--- src/rtl/pin_collector_pkg.sv ---
`default_nettype none
// ============================================================================
// Module   : pin_collector_pkg
// Brief    : Shared PIN-packet type, key codes and collector state encoding.
// Revision : 1.0 - initial release
// ============================================================================
package pin_collector_pkg;

  localparam logic [3:0] DIGIT_BLANK = 4'hE;
  localparam logic [3:0] KEY_STAR    = 4'hA;
  localparam logic [3:0] KEY_HASH    = 4'hB;

  typedef struct packed {
    logic       status;
    logic [3:0] digit1;
    logic [3:0] digit2;
    logic [3:0] digit3;
    logic [3:0] digit4;
  } pinPac_t;

  typedef enum logic [1:0] {
    ST_IDLE    = 2'd0,
    ST_COLLECT = 2'd1,
    ST_PRESENT = 2'd2
  } pc_state_t;

  localparam pinPac_t c_pin_blank = '{
    status : 1'b0,
    digit1 : DIGIT_BLANK,
    digit2 : DIGIT_BLANK,
    digit3 : DIGIT_BLANK,
    digit4 : DIGIT_BLANK
  };

  function automatic logic is_digit(input logic [3:0] code);
    return code <= 4'd9;
  endfunction

endpackage
`default_nettype wire

--- src/rtl/pin_collector_if.sv ---
`default_nettype none
// ============================================================================
// Module   : pin_collector_if
// Brief    : Key-event inputs and PIN-packet outputs of the collector.
// Revision : 1.0 - initial release
// ============================================================================
interface pin_collector_if;
  import pin_collector_pkg::*;

  logic       enable;
  logic       key_valid;
  logic [3:0] key_code;
  logic       pin_ack;
  pinPac_t    pin_out;
  logic [2:0] digit_count;
  logic       busy;
  logic       timeout;

  // master = packet producer (the collector), slave = keypad/consumer side
  modport master (
    input  enable, key_valid, key_code, pin_ack,
    output pin_out, digit_count, busy, timeout
  );

  modport slave (
    output enable, key_valid, key_code, pin_ack,
    input  pin_out, digit_count, busy, timeout
  );

endinterface
`default_nettype wire

--- src/rtl/pin_collector_inactivity_timer.sv ---
`default_nettype none
// ============================================================================
// Module   : inactivity_timer
// Brief    : Saturating idle counter; flags expiry when LIMIT cycles elapse.
// Revision : 1.0 - initial release
// ============================================================================
module inactivity_timer #(
  parameter int unsigned LIMIT = 100
) (
  input  logic clk,
  input  logic rst,
  input  logic run,
  input  logic restart,
  output logic expired
);

  localparam int unsigned      c_width = $clog2(LIMIT + 1);
  localparam logic [c_width-1:0] c_limit = c_width'(LIMIT);

  logic [c_width-1:0] r_cnt;

  always_ff @(posedge clk) begin
    if (rst || !run || restart) begin
      r_cnt <= '0;
    end else if (r_cnt != c_limit) begin
      r_cnt <= r_cnt + 1'b1;
    end
  end

  // a restart in the expiry cycle suppresses the expiry
  assign expired = run && !restart && (r_cnt == c_limit);

endmodule
`default_nettype wire

--- src/rtl/pin_collector.sv ---
`default_nettype none
// ============================================================================
// Module   : pin_collector
// Brief    : Assembles keypad digits into a pinPac_t packet and holds it until
//            acknowledged. Optional inactivity timeout: PIN_COLLECT_TIMEOUT_EN.
// Revision : 1.0 - initial release
// ============================================================================
module pin_collector #(
  parameter int unsigned TIMEOUT_CYCLES = 100_000_000
) (
  input  logic            clk,
  input  logic            rst,
  pin_collector_if.master bus
);
  import pin_collector_pkg::*;

  pc_state_t  r_state,   w_state_nxt;
  pinPac_t    r_pin,     w_pin_nxt;
  logic [2:0] r_count,   w_count_nxt;
  logic       r_timeout, w_timeout_nxt;
  logic       w_expired;

  if (TIMEOUT_CYCLES == 0) begin : g_bad_timeout
    $error("pin_collector: TIMEOUT_CYCLES must be non-zero");
  end

`ifdef PIN_COLLECT_TIMEOUT_EN
  inactivity_timer #(
    .LIMIT   (TIMEOUT_CYCLES)
  ) u_timer (
    .clk     (clk),
    .rst     (rst),
    .run     (r_state == ST_COLLECT),
    .restart (bus.key_valid),
    .expired (w_expired)
  );
`else
  assign w_expired = 1'b0;
`endif

  always_ff @(posedge clk) begin
    if (rst) begin
      r_state   <= ST_IDLE;
      r_pin     <= c_pin_blank;
      r_count   <= 3'd0;
      r_timeout <= 1'b0;
    end else begin
      r_state   <= w_state_nxt;
      r_pin     <= w_pin_nxt;
      r_count   <= w_count_nxt;
      r_timeout <= w_timeout_nxt;
    end
  end

  always_comb begin
    w_state_nxt   = r_state;
    w_pin_nxt     = r_pin;
    w_count_nxt   = r_count;
    w_timeout_nxt = 1'b0;

    if (!bus.enable) begin
      w_state_nxt = ST_IDLE;
      w_pin_nxt   = c_pin_blank;
      w_count_nxt = 3'd0;
    end else begin
      case (r_state)
        ST_IDLE: begin
          if (bus.key_valid && is_digit(bus.key_code)) begin
            w_pin_nxt.digit1 = bus.key_code;
            w_count_nxt      = 3'd1;
            w_state_nxt      = ST_COLLECT;
          end
        end

        ST_COLLECT: begin
          if (bus.key_valid) begin
            if (is_digit(bus.key_code)) begin
              // a fifth digit falls through the default and is dropped
              case (r_count)
                3'd0:    w_pin_nxt.digit1 = bus.key_code;
                3'd1:    w_pin_nxt.digit2 = bus.key_code;
                3'd2:    w_pin_nxt.digit3 = bus.key_code;
                3'd3:    w_pin_nxt.digit4 = bus.key_code;
                default: ;
              endcase
              if (r_count < 3'd4) begin
                w_count_nxt = r_count + 3'd1;
              end
            end else if (bus.key_code == KEY_STAR) begin
              w_pin_nxt   = c_pin_blank;
              w_count_nxt = 3'd0;
              w_state_nxt = ST_IDLE;
            end else if (bus.key_code == KEY_HASH && r_count != 3'd0) begin
              w_pin_nxt.status = 1'b1;
              w_state_nxt      = ST_PRESENT;
            end
          end else if (w_expired) begin
            w_pin_nxt     = c_pin_blank;
            w_count_nxt   = 3'd0;
            w_state_nxt   = ST_IDLE;
            w_timeout_nxt = 1'b1;
          end
        end

        ST_PRESENT: begin
          if (bus.pin_ack) begin
            w_pin_nxt   = c_pin_blank;
            w_count_nxt = 3'd0;
            w_state_nxt = ST_IDLE;
          end
        end

        default: begin
          w_pin_nxt   = c_pin_blank;
          w_count_nxt = 3'd0;
          w_state_nxt = ST_IDLE;
        end
      endcase
    end
  end

  assign bus.pin_out     = r_pin;
  assign bus.digit_count = r_count;
  assign bus.busy        = (r_state != ST_IDLE);
  assign bus.timeout     = r_timeout;

endmodule
`default_nettype wire
--- src/flat_wrapper.sv ---
// flat-port wrapper written by rule: the top's interface ports become plain ports
module pin_collector_flat import pin_collector_pkg::*;
#(
  parameter int unsigned TIMEOUT_CYCLES = 100_000_000
)
  (clk, rst, bus_enable, bus_key_valid, bus_key_code, bus_pin_ack, bus_pin_out, bus_digit_count, bus_busy, bus_timeout);
  pin_collector_if bus_i ();
  input  logic clk;
  input  logic rst;
  input wire logic [$bits(bus_i.enable)-1:0] bus_enable;
  input wire logic [$bits(bus_i.key_valid)-1:0] bus_key_valid;
  input wire logic [$bits(bus_i.key_code)-1:0] bus_key_code;
  input wire logic [$bits(bus_i.pin_ack)-1:0] bus_pin_ack;
  output wire logic [$bits(bus_i.pin_out)-1:0] bus_pin_out;
  output wire logic [$bits(bus_i.digit_count)-1:0] bus_digit_count;
  output wire logic [$bits(bus_i.busy)-1:0] bus_busy;
  output wire logic [$bits(bus_i.timeout)-1:0] bus_timeout;
  assign bus_i.enable = bus_enable;
  assign bus_i.key_valid = bus_key_valid;
  assign bus_i.key_code = bus_key_code;
  assign bus_i.pin_ack = bus_pin_ack;
  assign bus_pin_out = bus_i.pin_out;
  assign bus_digit_count = bus_i.digit_count;
  assign bus_busy = bus_i.busy;
  assign bus_timeout = bus_i.timeout;
  pin_collector #(.TIMEOUT_CYCLES(TIMEOUT_CYCLES)) u_core (.clk(clk), .rst(rst), .bus(bus_i));
endmodule
--- config.mk ---
export PLATFORM = ihp-sg13g2
export DESIGN_NAME = pin_collector_flat
export DESIGN_NICKNAME = d
export VERILOG_FILES = /design/src/rtl/pin_collector_pkg.sv /design/src/rtl/pin_collector_if.sv /design/src/rtl/pin_collector_inactivity_timer.sv /design/src/rtl/pin_collector.sv /design/src/flat_wrapper.sv
export SDC_FILE = /design/constraint.sdc
export NUM_CORES = 1
export LEC_CHECK = 0
export BUFFER_PORTS_ARGS = -buffer_cell sg13g2_buf_2
export CAP_MARGIN = 40
export CORE_AREA = 25 25 88 91
export CTS_CLUSTER_SIZE = 8
export DETAILED_ROUTE_END_ITERATION = 12
export DIE_AREA = 0 0 113 116
export MAX_ROUTING_LAYER = Metal4
export PLACE_DENSITY = 0.8
export SLEW_MARGIN = 15
export SYNTH_ARGS = -nofsm -noshare
export SYNTH_HDL_FRONTEND = slang
export SYNTH_HIERARCHICAL = 1
export SYNTH_SLANG_ARGS = --single-unit
--- constraint.sdc ---
create_clock -name clk -period 2.4 [get_ports clk]
set_input_delay 0.24 -clock clk [delete_from_list [all_inputs] [get_ports clk]]
set_output_delay 0.24 -clock clk [all_outputs]
set_load 0.05 [all_outputs]
== Word level (Yosys, flattened, before mapping) ==
Cells that the tools add are included.

* Flip-flop bits (word level): 22
* Bits of input ports: 9
* Output and inout bits: 22
* Logic and storage cells: 73

* Add/subtract/negate cells: 1
* Order comparisons: 2
* Eq/ne operators: 18
* Mux-type cells: 29
* Bitwise operators: 2
* Reduce and logical (&&, ||, !) cells: 14

{| class="wikitable"
|+ Operators by type and width
! operator !! count
|-
| $pmux 12 s3 || 1
|-
| $reduce_and 5->1 || 7
|-
| $mux 17 || 2
|-
| $mux 16 || 2
|-
| $mux 4 || 5
|-
| $mux 3 || 6
|-
| $ne 3x3->1 const B || 5
|-
| $mux 2 || 6
|-
| $pmux 4 s3 || 1
|-
| $pmux 3 s3 || 1
|-
| $eq 4x4->1 const B || 2
|-
| $eq 3x2->1 const B || 2
|-
| $ne 2x2->1 const B || 3
|-
| $ne 3x1->1 const B || 2
|-
| $pmux 2 s3 || 1
|-
| $le 4x4->1 const B || 1
|-
| $add 3x1->3 const B || 1
|-
| $eq 3x1->1 const B || 1
|-
| $logic_not 3->1 || 1
|-
| $lt 3x3->1 const B || 1
|-
| $mux 1 || 3
|-
| $pmux 1 s3 || 1
|-
| $reduce_bool 3->1 || 1
|-
| $eq 2x1->1 const B || 1
|-
| other kinds (7) || 9
|}

== Depth between registers and ports, before layout ==
Gate-level depths: netlist of the first run.

* Depth in word-level cells: 7
* Mapped depth: 7
* Mapped depth without buffers: 5

== Worst setup path before layout of the first run ==
Ideal clock, no wire load.

* Kind: input port to flip-flop
* Start: input port bus_key_code[2]
* End: register u_core.r_pin, in the netlist u_core/bus.pin_out[12]
* Setup time: 128 ps
* Arrival time: 1001 ps
* Required time: 2272 ps
* Setup slack: 1270 ps
* Stages on the path: 5
* Buffers on the path: 0
* Cells stage by stage: o21ai_1 -> a21oi_2 -> nor4_2 -> nand3_1 -> o21ai_1

* Longest elaborated chain between the ends: 4
* Elaborated cells between the ends (all ways): 10
* Classes of those cells: 1 x order compare; 4 x eq/ne; 3 x mux; 2 x reduce/logical

{| class="wikitable"
|+ Ends and longest elaborated chain
! item !! RTL line !! text
|-
| start, declared || flat_wrapper.sv:12 || <nowiki>input wire logic [$bits(bus_i.key_code)-1:0] bus_key_code;</nowiki>
|-
| $le 4x4->1 || pin_collector_pkg.sv:36 || <nowiki>return code <= 4'd9;</nowiki>
|-
| $mux 16 / $logic_and 1x1->1 (equally long branches) || pin_collector.sv:77, pin_collector.sv:68 ||
|-
| $mux 17 / $ne 2x1->1 (equally long branches) || n/a ||
|-
| $pmux 4 s3 / $reduce_and 5->1 (equally long branches) || n/a ||
|-
| end signal, assigned || pin_collector.sv:44 || <nowiki>r_pin <= c_pin_blank;</nowiki>
|-
| end signal, assigned || pin_collector.sv:49 || <nowiki>r_pin <= w_pin_nxt;</nowiki>
|-
| end, declared || pin_collector.sv:18 || <nowiki>pinPac_t r_pin, w_pin_nxt;</nowiki>
|}

Several ways; a longest one is shown, not always the timed one. The select of a mux whose other input is x is not followed.
A chain may end at the register's enable or synchronous reset.

== Worst setup path in the final report of the first run ==
* Start: register u_core.r_state[0]
* End: register u_core.r_pin, in the netlist u_core/bus.pin_out[2]

* Longest elaborated chain between the ends: 3
* Elaborated cells between the ends (all ways): 10
* Classes of those cells: 6 x eq/ne; 1 x mux; 1 x bitwise; 2 x reduce/logical

{| class="wikitable"
|+ Ends and longest elaborated chain
! item !! RTL line !! text
|-
| start, declared || pin_collector.sv:17 || <nowiki>pc_state_t r_state, w_state_nxt;</nowiki>
|-
| start signal, assigned || pin_collector.sv:48 || <nowiki>r_state <= w_state_nxt;</nowiki>
|-
| $eq 2x1->1, or another cell as far along || pin_collector.sv:66 || <nowiki>case (r_state)</nowiki>
|-
| $ne 3x3->1 (no source line), or another cell as far along || n/a ||
|-
| $reduce_and 5->1 (no source line) || n/a ||
|}

Several ways; a longest one is shown, not always the timed one.

==> flow_summary.toml, run 1 <==
[global_route]
antenna_found_initial = 0
gr-usage-metal4_pct = 0
grt_util_metal3_pct = 7.53
grt_pass1_wl_um = 6850
grtUsageTotal_pct = 6.54
grt_use_metal2_pct = 11.8
grt_pass1_vias = 1118
grt_max_degree = 9
overflow = 0
gr-max-usage-layer = "Metal2"

[timing]
setup_ws_ps = 1020
finalHoldViolations = 0
final.setup.tns_ps = 0
period_needed_ps = 1380
worst_slew_pin_slew_ps = 437
slew_headroom_pct = 82.6
fin_skew_ps = 4.00
setup_viol = 0
timing.fmax_mhz = 727
rsz0062_at_grt = "no"
final.period_utilization_pct = 57.3
drv_slew = 0
drv_fanout = 0

[floorplan]
ioPinCount = 31
core_area_um2 = 4010
start_util_pct = 54.5
die_width_um = 113
die_area_um2 = 13100
die_h_um = 116
nWellTaps = 0
rows = 17

[routing]
drt-total-wl_um = 4300
postRouteAntennaNets = 0
drt-wirelength-per-cell_um = 21.8
vias_per_cell = 5.50
drt-pass1-iter-count = 4
vias = 1084
drt_iter0_markers = 119
drc = 0

[cts]
hold_buffers = 0
numCtsBuffers = 5
cts_resized = 0
clk_pin_slew_worst_paths_ps = 60
insertion_delay_ps = 200
cts_tree = "done"
cts_setup_buffers = 0
htreeDepth = 2
clockBufferDepth = 2
cts_sinks = 22
cts_root_buf = "buf_2"

[final_layout]
areaGrowthSynthToFinish_pct = 19.9
layout_commonest_cell = "buf_2"
nFillCells = 214
regArea_um2 = 1080
mostFrequentLayoutCells = "34 x buf_2, 22 x dfrbpq_1, 22 x tiehi"
final_core_util_pct = 65.3
n_antenna_cell = 0
fin_area_um2 = 2620
multi_input_area_um2 = 1010
drive_gt1_share_pct = 18.8
nets = 206

[placement]
port_buffers = 29
gp_congestion = 0.614
dp_hpwl_um = 3460
placed_area_um2 = 2560
pre_cts_slack_ps = 904

[yosys]
ys.warnings.count = 4
synth_cells = 144
syn_area_um2 = 2180
ys.flop_type = "dfrbpq_1"
ys_types = 26
syn_avg_cell_area_um2 = 15.2
ys_seq_area_share_pct = 49.3
synth.ff_latch_count = 22

[worst_setup_path]
worstPathMaxFanout = 8
worstSetupPathType = "register to register"
path_delay_family = "simple AND/OR/NAND/NOR gates"
cpMaxStageDelayCell = "a221oi_1"
crit_buf_inv = 1
startpoint_type = "register"
critPathCaptureType = "register"
cp_cell_sequence = "nor2b_1, and2_1, buf_1, a221oi_1, nand2b_1, nand3_1"
crit_required_ps = 2470
cpPeakStageDelay_ps = 400
cp_data_arrival_time_ps = 1450

[run_status]
outcome = "finished, final reports clean"

[power]
ir_drop_v = 0.000840
p_per_area_nw_per_um2 = 267
power_leakage_nw = 96.6

[job]
drv_cap = 0

[worst_hold_path]
hold_path.class = "primary input to register"
## cell type report
type / instances / area share [%]
Sequential cell: 22 / 41.1
Multi-Input combinational cell: 108 / 38.4
Timing Repair Buffer: 32 / 10.9
Tie cell: 23 / 6.37
Clock buffer: 5 / 1.73
Inverter: 5 / 1.04
Clock inverter: 2 / 0.416
## synthesized netlist by cell type (2+ instances only)
| cell type | n | area share (%) |
|---|---|---|
| dfrbpq_1 | 22 | 49 |
| nand2_1 | 19 | 6.3 |
| nand2b_1 | 18 | 7.5 |
| a21oi_1 | 12 | 5.0 |
| nand3_1 | 11 | 4.6 |
| nor2_1 | 9 | 3.0 |
| nor3_1 | 7 | 2.9 |
| o21ai_1 | 6 | 2.5 |
| inv_1 | 5 | 1.2 |
| a221oi_1 | 4 | 2.7 |
| and2_1 | 4 | 1.7 |
| buf_2 | 4 | 1.7 |
| or2_1 | 4 | 1.7 |
| buf_1 | 3 | 1.0 |
| nor2b_1 | 3 | 1.2 |
| nand3b_1 | 2 | 1.2 |
| or3_1 | 2 | 1.2 |
## flip-flops by register name, indices dropped and copies added (netlist names)
register	flops
u_core/bus.pin_out	17
u_core/bus.digit_count	3
u_core/r_state	2
## final timing paths
check / from / end / slack [ps] / depth (start not counted)
max: u_core/r_state[0] / u_core/bus.pin_out[2] / 1020 / 6
min: bus_key_code[0] / u_core/bus.pin_out[12] / 250 / 3
max reg2reg: u_core/r_state[0] / u_core/bus.pin_out[2] / 1020 / 6
min reg2reg: u_core/bus.pin_out[12] / u_core/bus.pin_out[12] / 310 / 2
## kinds of logic (layout without fill, tap and decap cells)
| family | Yosys count | count (layout) | share of synthesized area [%] |
|---|---|---|---|
| AND/OR/NAND/NOR | 83 | 83 | 33.9 |
| flip-flops | 22 | 22 | 49.3 |
| buffers and inverters | 12 | 44 | 3.90 |
| multiplexers | 1 | 1 | 0.831 |
| AO/OA/AOI/OAI | 24 | 24 | 11.4 |
| other | 2 | 23 | 0.664 |
## tightest hold or removal path: stages
cell     delay [ps]
buf_2            80
nand3_1          40
o21ai_1          40
## where the power goes
| group | total [mW] | switching, mW | internal, mW |
|---|---|---|---|
| combinational | 0.0954 | 0.0617 | 0.0337 |
| sequential | 0.484 | 0.00542 | 0.479 |
| clock | 0.120 | 0.0759 | 0.0442 |
| total | 0.700 | 0.143 | 0.557 |
## routing by layer
layer	up-vias	wire, um
Metal4	0	144
Metal3	33	1930
Metal2	468	2230
Metal5	-	0
Metal1	583	-
## through the flow
stage | power, mW | hold WS, ps | instances
6_report | 0.700 | 248 | 197
5_1_grt | 0.730 | 224 | 197
4_1_cts | 0.705 | 235 | 197
3_5_place_dp | 0.587 | 291 | 190
3_3_place_gp | 0.585 | 289 | 190
2_1_floorplan | 0.563 | 339 | 165
No activity file was read; power rests on OpenSTA's default activity.
==> run 2: changes to the inputs <==
--- a/config.mk
+++ b/config.mk
@@ -5,14 +5,15 @@
 export SDC_FILE = /design/constraint.sdc
 export NUM_CORES = 1
 export LEC_CHECK = 0
+export ABC_AREA = 1
 export BUFFER_PORTS_ARGS = -buffer_cell sg13g2_buf_2
 export CAP_MARGIN = 40
-export CORE_AREA = 25 25 88 91
+export CORE_MARGIN = 25
+export CORE_UTILIZATION = 49
 export CTS_CLUSTER_SIZE = 8
 export DETAILED_ROUTE_END_ITERATION = 12
-export DIE_AREA = 0 0 113 116
 export MAX_ROUTING_LAYER = Metal4
-export PLACE_DENSITY = 0.8
+export PLACE_DENSITY = 0.73
 export SLEW_MARGIN = 15
 export SYNTH_ARGS = -nofsm -noshare
 export SYNTH_HDL_FRONTEND = slang
==> constraint.sdc (replaced) <==
create_clock -name clk -period 1.2 [get_ports clk]
set_input_delay 0.12 -clock clk [delete_from_list [all_inputs] [get_ports clk]]
set_output_delay 0.12 -clock clk [all_outputs]
set_load 0.05 [all_outputs]
==> flow_summary.toml, run 2 <==
[final_layout]
fin_area_um2 = 2860
nFillCells = 235
layout_commonest_cell = "buf_2"
drive_gt1_share_pct = 25.3
mostFrequentLayoutCells = "38 x buf_2, 37 x nand2_1, 22 x tiehi"
final_cells = 229
areaGrowthSynthToFinish_pct = 22.6
nets = 238
largest_register_ffs = 17
n_antenna_cell = 0

[yosys]
synth.top_cells.by_area = "dfrbpq_1 46%, nand2_1 12%, nand4_1 9.3%"
syn_avg_cell_area_um2 = 14.5
ys.flop_type = "dfrbpq_1"
syn_area_um2 = 2330
synth.ff_latch_count = 22
synth_top_cell_by_area = "dfrbpq_1"
synth_cells = 161
ys_seq_area_share_pct = 46.2
synthDominantCellAreaShare_pct = 46.2
ys_types = 26
synth_common_cells = "37 x nand2_1, 22 x dfrbpq_1, 21 x nand3_1, 20 x nand4_1, 13 x inv_1"
synth.most_common_cell = "nand2_1"
ys.warnings.count = 4

[floorplan]
ioPinCount = 31
die_area_um2 = 14200
die_h_um = 119
nWellTaps = 0
core_area_um2 = 4380
die_width_um = 119
start_util_pct = 53.3
rows = 17

[global_route]
grt_pass1_vias = 1262
grt_pass1_wl_um = 7720
grtUsageTotal_pct = 6.88
grt_max_degree = 9
antenna_found_initial = 0
overflow = 0

[timing]
period_needed_ps = 1130
finalHoldViolations = 0
slew_headroom_pct = 89.1
drv_slew = 0
drv_fanout = 0
hold_slack_ps = 133
fin_skew_ps = 11.1
final.setup.tns_ps = 0
final.period_utilization_pct = 94.1
timing.fmax_mhz = 885
worst_slew_pin_slew_ps = 274
setup_viol = 0

[power]
power_leakage_nw = 108
ir_drop_v = 0.00710
p_per_area_nw_per_um2 = 487
p_total_mw = 1.39

[worst_setup_path]
cp_data_arrival_time_ps = 1220
cp_cell_sequence = "inv_1, nand2_1, nor2_1, nand2b_1, nand3_1, buf_4, nand2_1, nand2_1, nor2b_1"
worstSetupPathType = "register to register"
rrSetupSlack_ps = 70
cpMaxStageDelayCell = "dfrbpq_1"
startpoint_type = "register"
critPathCaptureType = "register"
crit_path_frequent_cell = "nand2_1"
worstPathMaxFanout = 5
cpPeakStageDelay_ps = 230
crit_required_ps = 1290

[cts]
cts_root_buf = "buf_2"
clockBufferDepth = 2
numCtsBuffers = 5
cts_tree = "done"
htreeDepth = 2
insertion_delay_ps = 200
clk_pin_slew_worst_paths_ps = 70
cts_sinks = 22

[routing]
vias = 1236
drt-pass1-iter-count = 4
vias_per_cell = 5.40
drt-total-wl_um = 4850
drt_iter0_markers = 97
postRouteAntennaNets = 0
drt-wirelength-per-cell_um = 21.2
drc = 0

[placement]
gp_congestion = 0.602
dp_hpwl_um = 3930
place_inst = 215
placed_area_um2 = 2730
port_buffers = 29

[worst_hold_path]
hold_path.class = "primary input to register"

[run_status]
outcome = "finished, final reports clean"

[job]
drv_cap = 0
-- run 2: cell count changes in the layout (fill, tap and decap cells not counted), sizes merged, moves of 10 or more --
| cell | previous run | this run |
|---|---|---|
| nand2b | 18 | 3 |
| inv | 7 | 18 |
| nand3 | 11 | 21 |
| nand4 | 0 | 20 |
| nand2 | 19 | 42 |
| buf | 37 | 52 |
-- run 2: cells by family (layout without fill, tap and decap cells) --
family	count (synthesis)	in the layout	share of synthesized area [%]
AOI/OAI and AO/OA	9	9	3.73
DFF	22	22	46.2
and+or+nand+nor	105	105	40.9
buffers and inverters	23	70	8.55
other	2	23	0.622
-- run 2: through the flow --
stage | worst slack [ps] | util, %
floorplan | 120 | -
global placement | 114 | 62.3
detailed placement | 77.8 | 62.3
CTS | 39.4 | 63.6
global route | -1.91 | 65.3
finish | 70.3 | 65.3
-- run 2: worst paths after layout --
path                                   from                     end  depth (start not counted)
hold reg to reg      u_core/bus.pin_out[14]  u_core/bus.pin_out[14]                          2
setup reg to reg  u_core/bus.digit_count[0]  u_core/bus.pin_out[12]                          9
setup / recovery  u_core/bus.digit_count[0]  u_core/bus.pin_out[12]                          9
hold / removal                  bus_pin_ack       u_core/r_state[1]                          4
-- run 2: repair_timing --
action                                 CTS  global route
setup endpoints to repair                0            18
hold buffers                             0             0
setup buffers                            0             7
endpoints found under the hold margin    0             0
gates resized for setup                  0             5
-- run 2: routing by layer --
metal | track usage, % | wire length, um
Metal3 | 6.99 | 1930
Metal4 | 0 | 159
Metal5 | - | 0
Metal2 | 13.6 | 2760
-- run 2: power by group --
part / internal, mW / total, mW / switching, mW
Combinational: 0.0662 / 0.189 / 0.123
Sequential: 0.955 / 0.963 / 0.00794
Clock: 0.0883 / 0.241 / 0.153
Total: 1.11 / 1.39 / 0.284
-- run 2: final cells by class --
class                   instances  area (um2)  area share, %
flip-flops and latches         22        1080           37.8
multi-input cells             114        1040           36.4
repair buffers                 47         415           14.5
tie cells                      23         167           5.84
inverters                      16        98.0           3.43
clock buffers                   5        45.4           1.59
clock inverters                 2        10.9          0.381
-- run 2: worst max-delay path: cells and delay by family, from the launching register on --
| family | cells | cell delay [ps] |
|---|---|---|
| DFF | 1 | 230 |
| buffers and inverters | 2 | 210 |
| and+or+nand+nor | 7 | 570 |
==> run 3: changes to the inputs <==
--- a/config.mk
+++ b/config.mk
@@ -9,11 +9,12 @@
 export BUFFER_PORTS_ARGS = -buffer_cell sg13g2_buf_2
 export CAP_MARGIN = 40
 export CORE_MARGIN = 25
-export CORE_UTILIZATION = 49
+export CORE_UTILIZATION = 59
 export CTS_CLUSTER_SIZE = 8
 export DETAILED_ROUTE_END_ITERATION = 12
 export MAX_ROUTING_LAYER = Metal4
-export PLACE_DENSITY = 0.73
+export PLACE_DENSITY = 0.83
+export REMOVE_ABC_BUFFERS = 1
 export SLEW_MARGIN = 15
 export SYNTH_ARGS = -nofsm -noshare
 export SYNTH_HDL_FRONTEND = slang
==> constraint.sdc (replaced) <==
create_clock -name clk -period 1.4 [get_ports clk]
set_input_delay 0.14 -clock clk [delete_from_list [all_inputs] [get_ports clk]]
set_output_delay 0.14 -clock clk [all_outputs]
set_load 0.05 [all_outputs]
==> flow_summary.toml, run 3 (synthesis gave the netlist of run 2 again) <==
[run_status]
outcome = "finished, final reports clean"

[cts]
cts_resized = 0
hold_buffers = 0
insertion_delay_ps = 210
htreeDepth = 2
cts_setup_buffers = 0
numCtsBuffers = 5
clockBufferDepth = 2
cts_root_buf = "buf_2"
cts_sinks = 22
cts_tree = "done"
clk_pin_slew_worst_paths_ps = 80

[timing]
rsz0062_at_grt = "no"
period_needed_ps = 1250
fin_skew_ps = 15.6
worst_slew_pin_slew_ps = 300
timing.fmax_mhz = 799
final.setup.tns_ps = 0
slew_headroom_pct = 88.0
drv_fanout = 0
setup_viol = 0
drv_slew = 0
final.period_utilization_pct = 89.4
finalHoldViolations = 0

[power]
p_per_area_nw_per_um2 = 426
p_total_mw = 1.19
ir_drop_v = 0.00543
power_leakage_nw = 73.5

[final_layout]
nFillCells = 186
largest_register_ffs = 17
areaGrowthSynthToFinish_pct = 19.6
nets = 229
final_core_util_pct = 73.9
layout_commonest_cell = "nand2_1"
drive_gt1_share_pct = 23.2
n_antenna_cell = 0
mostFrequentLayoutCells = "37 x nand2_1, 34 x buf_2, 22 x dfrbpq_1, 22 x tiehi, 21 x nand3_1"

[routing]
drt-pass1-iter-count = 4
drt_iter0_markers = 167
wirelength_metal2_um = 2240
vias = 1218
postRouteAntennaNets = 0
drc = 0
drt-total-wl_um = 4250
drt-wirelength-per-cell_um = 19.3
routed-wl-metal4_um = 169
route.metal3.wl_um = 1840
vias_per_cell = 5.54

[floorplan]
rows = 16
start_util_pct = 61.8
core_area_um2 = 3770
die_width_um = 113
nWellTaps = 0
die_h_um = 113
ioPinCount = 31
die_area_um2 = 12700

[worst_setup_path]
startpoint_type = "register"
crit_path_frequent_cell = "nand2_1"
cp_cell_sequence = "inv_4, nand2_2, inv_1, nand2b_2, nor2b_2, buf_1, nand3_1, nand2_1, nand2_1, nor2b_1"
cpMaxStageDelayCell = "dfrbpq_1"
cpPeakStageDelay_ps = 240
critPathCaptureType = "register"
worstPathMaxFanout = 8
worstSetupPathType = "register to register"
crit_required_ps = 1480
cp_data_arrival_time_ps = 1330

[global_route]
overflow = 0
grt_pass1_vias = 1181
grt_max_degree = 9
grtUsageTotal_pct = 6.88
grt_pass1_wl_um = 6840
antenna_found_initial = 0

[placement]
port_buffers = 29
dp_hpwl_um = 3520
gp_congestion = 0.636

[job]
drv_cap = 0

[worst_hold_path]
hold_path.class = "primary input to register"
run 3: layer usage:
metal   vias to the layer above  global-route usage (%)  share of wire [%]
Metal3                       39                    7.79                 43
Metal1                      649                       -                  -
Metal5                        -                       -                  0
Metal4                        0                       0                4.0
Metal2                      530                    12.6                 53
run 3: cell type report:
cell class / instances / area [um2] / share of cell area [%]
sequential: 22 / 1080 / 38.6
multi-input combinational: 114 / 1040 / 37.3
timing repair buffer: 38 / 352 / 12.6
tie: 23 / 167 / 5.98
inverter: 16 / 96.2 / 3.45
clock buffer: 5 / 45.4 / 1.63
clock inverter: 2 / 10.9 / 0.390
run 3: final timing paths:
| kind | from | to | slack [ps] | depth (start not counted) |
|---|---|---|---|---|
| hold / removal | bus_pin_ack | u_core/r_state[1] | 150 | 4 |
| hold reg to reg | u_core/bus.pin_out[7] | u_core/bus.pin_out[7] | 310 | 2 |
| setup / recovery | u_core/r_state[1] | u_core/bus.pin_out[12] | 150 | 10 |
| setup reg to reg | u_core/r_state[1] | u_core/bus.pin_out[12] | 150 | 10 |
run 3: critical path: cells and delay by family, from the launching register on:
| family | cells | cell delay (ps) |
|---|---|---|
| buffers and inverters | 3 | 250 |
| flip-flops | 1 | 240 |
| AND/OR/NAND/NOR | 7 | 630 |
run 3: report_power, final:
group / total, mW / switching, mW / internal [mW]
logic: 0.155 / 0.102 / 0.0530
clock network: 0.209 / 0.133 / 0.0758
registers: 0.824 / 0.00608 / 0.818
total: 1.19 / 0.241 / 0.946
run 3: metrics by stage:
step                      hold WS, ps  area, um2  cells  setup WS [ps]
after floorplan                   295       2380    175            252
after global placement            287       2730    213            276
after detailed placement          300       2730    213            212
after CTS                         138       2790    220            156
after global routing              134       2790    220           26.5
final                             153       2790    220            149
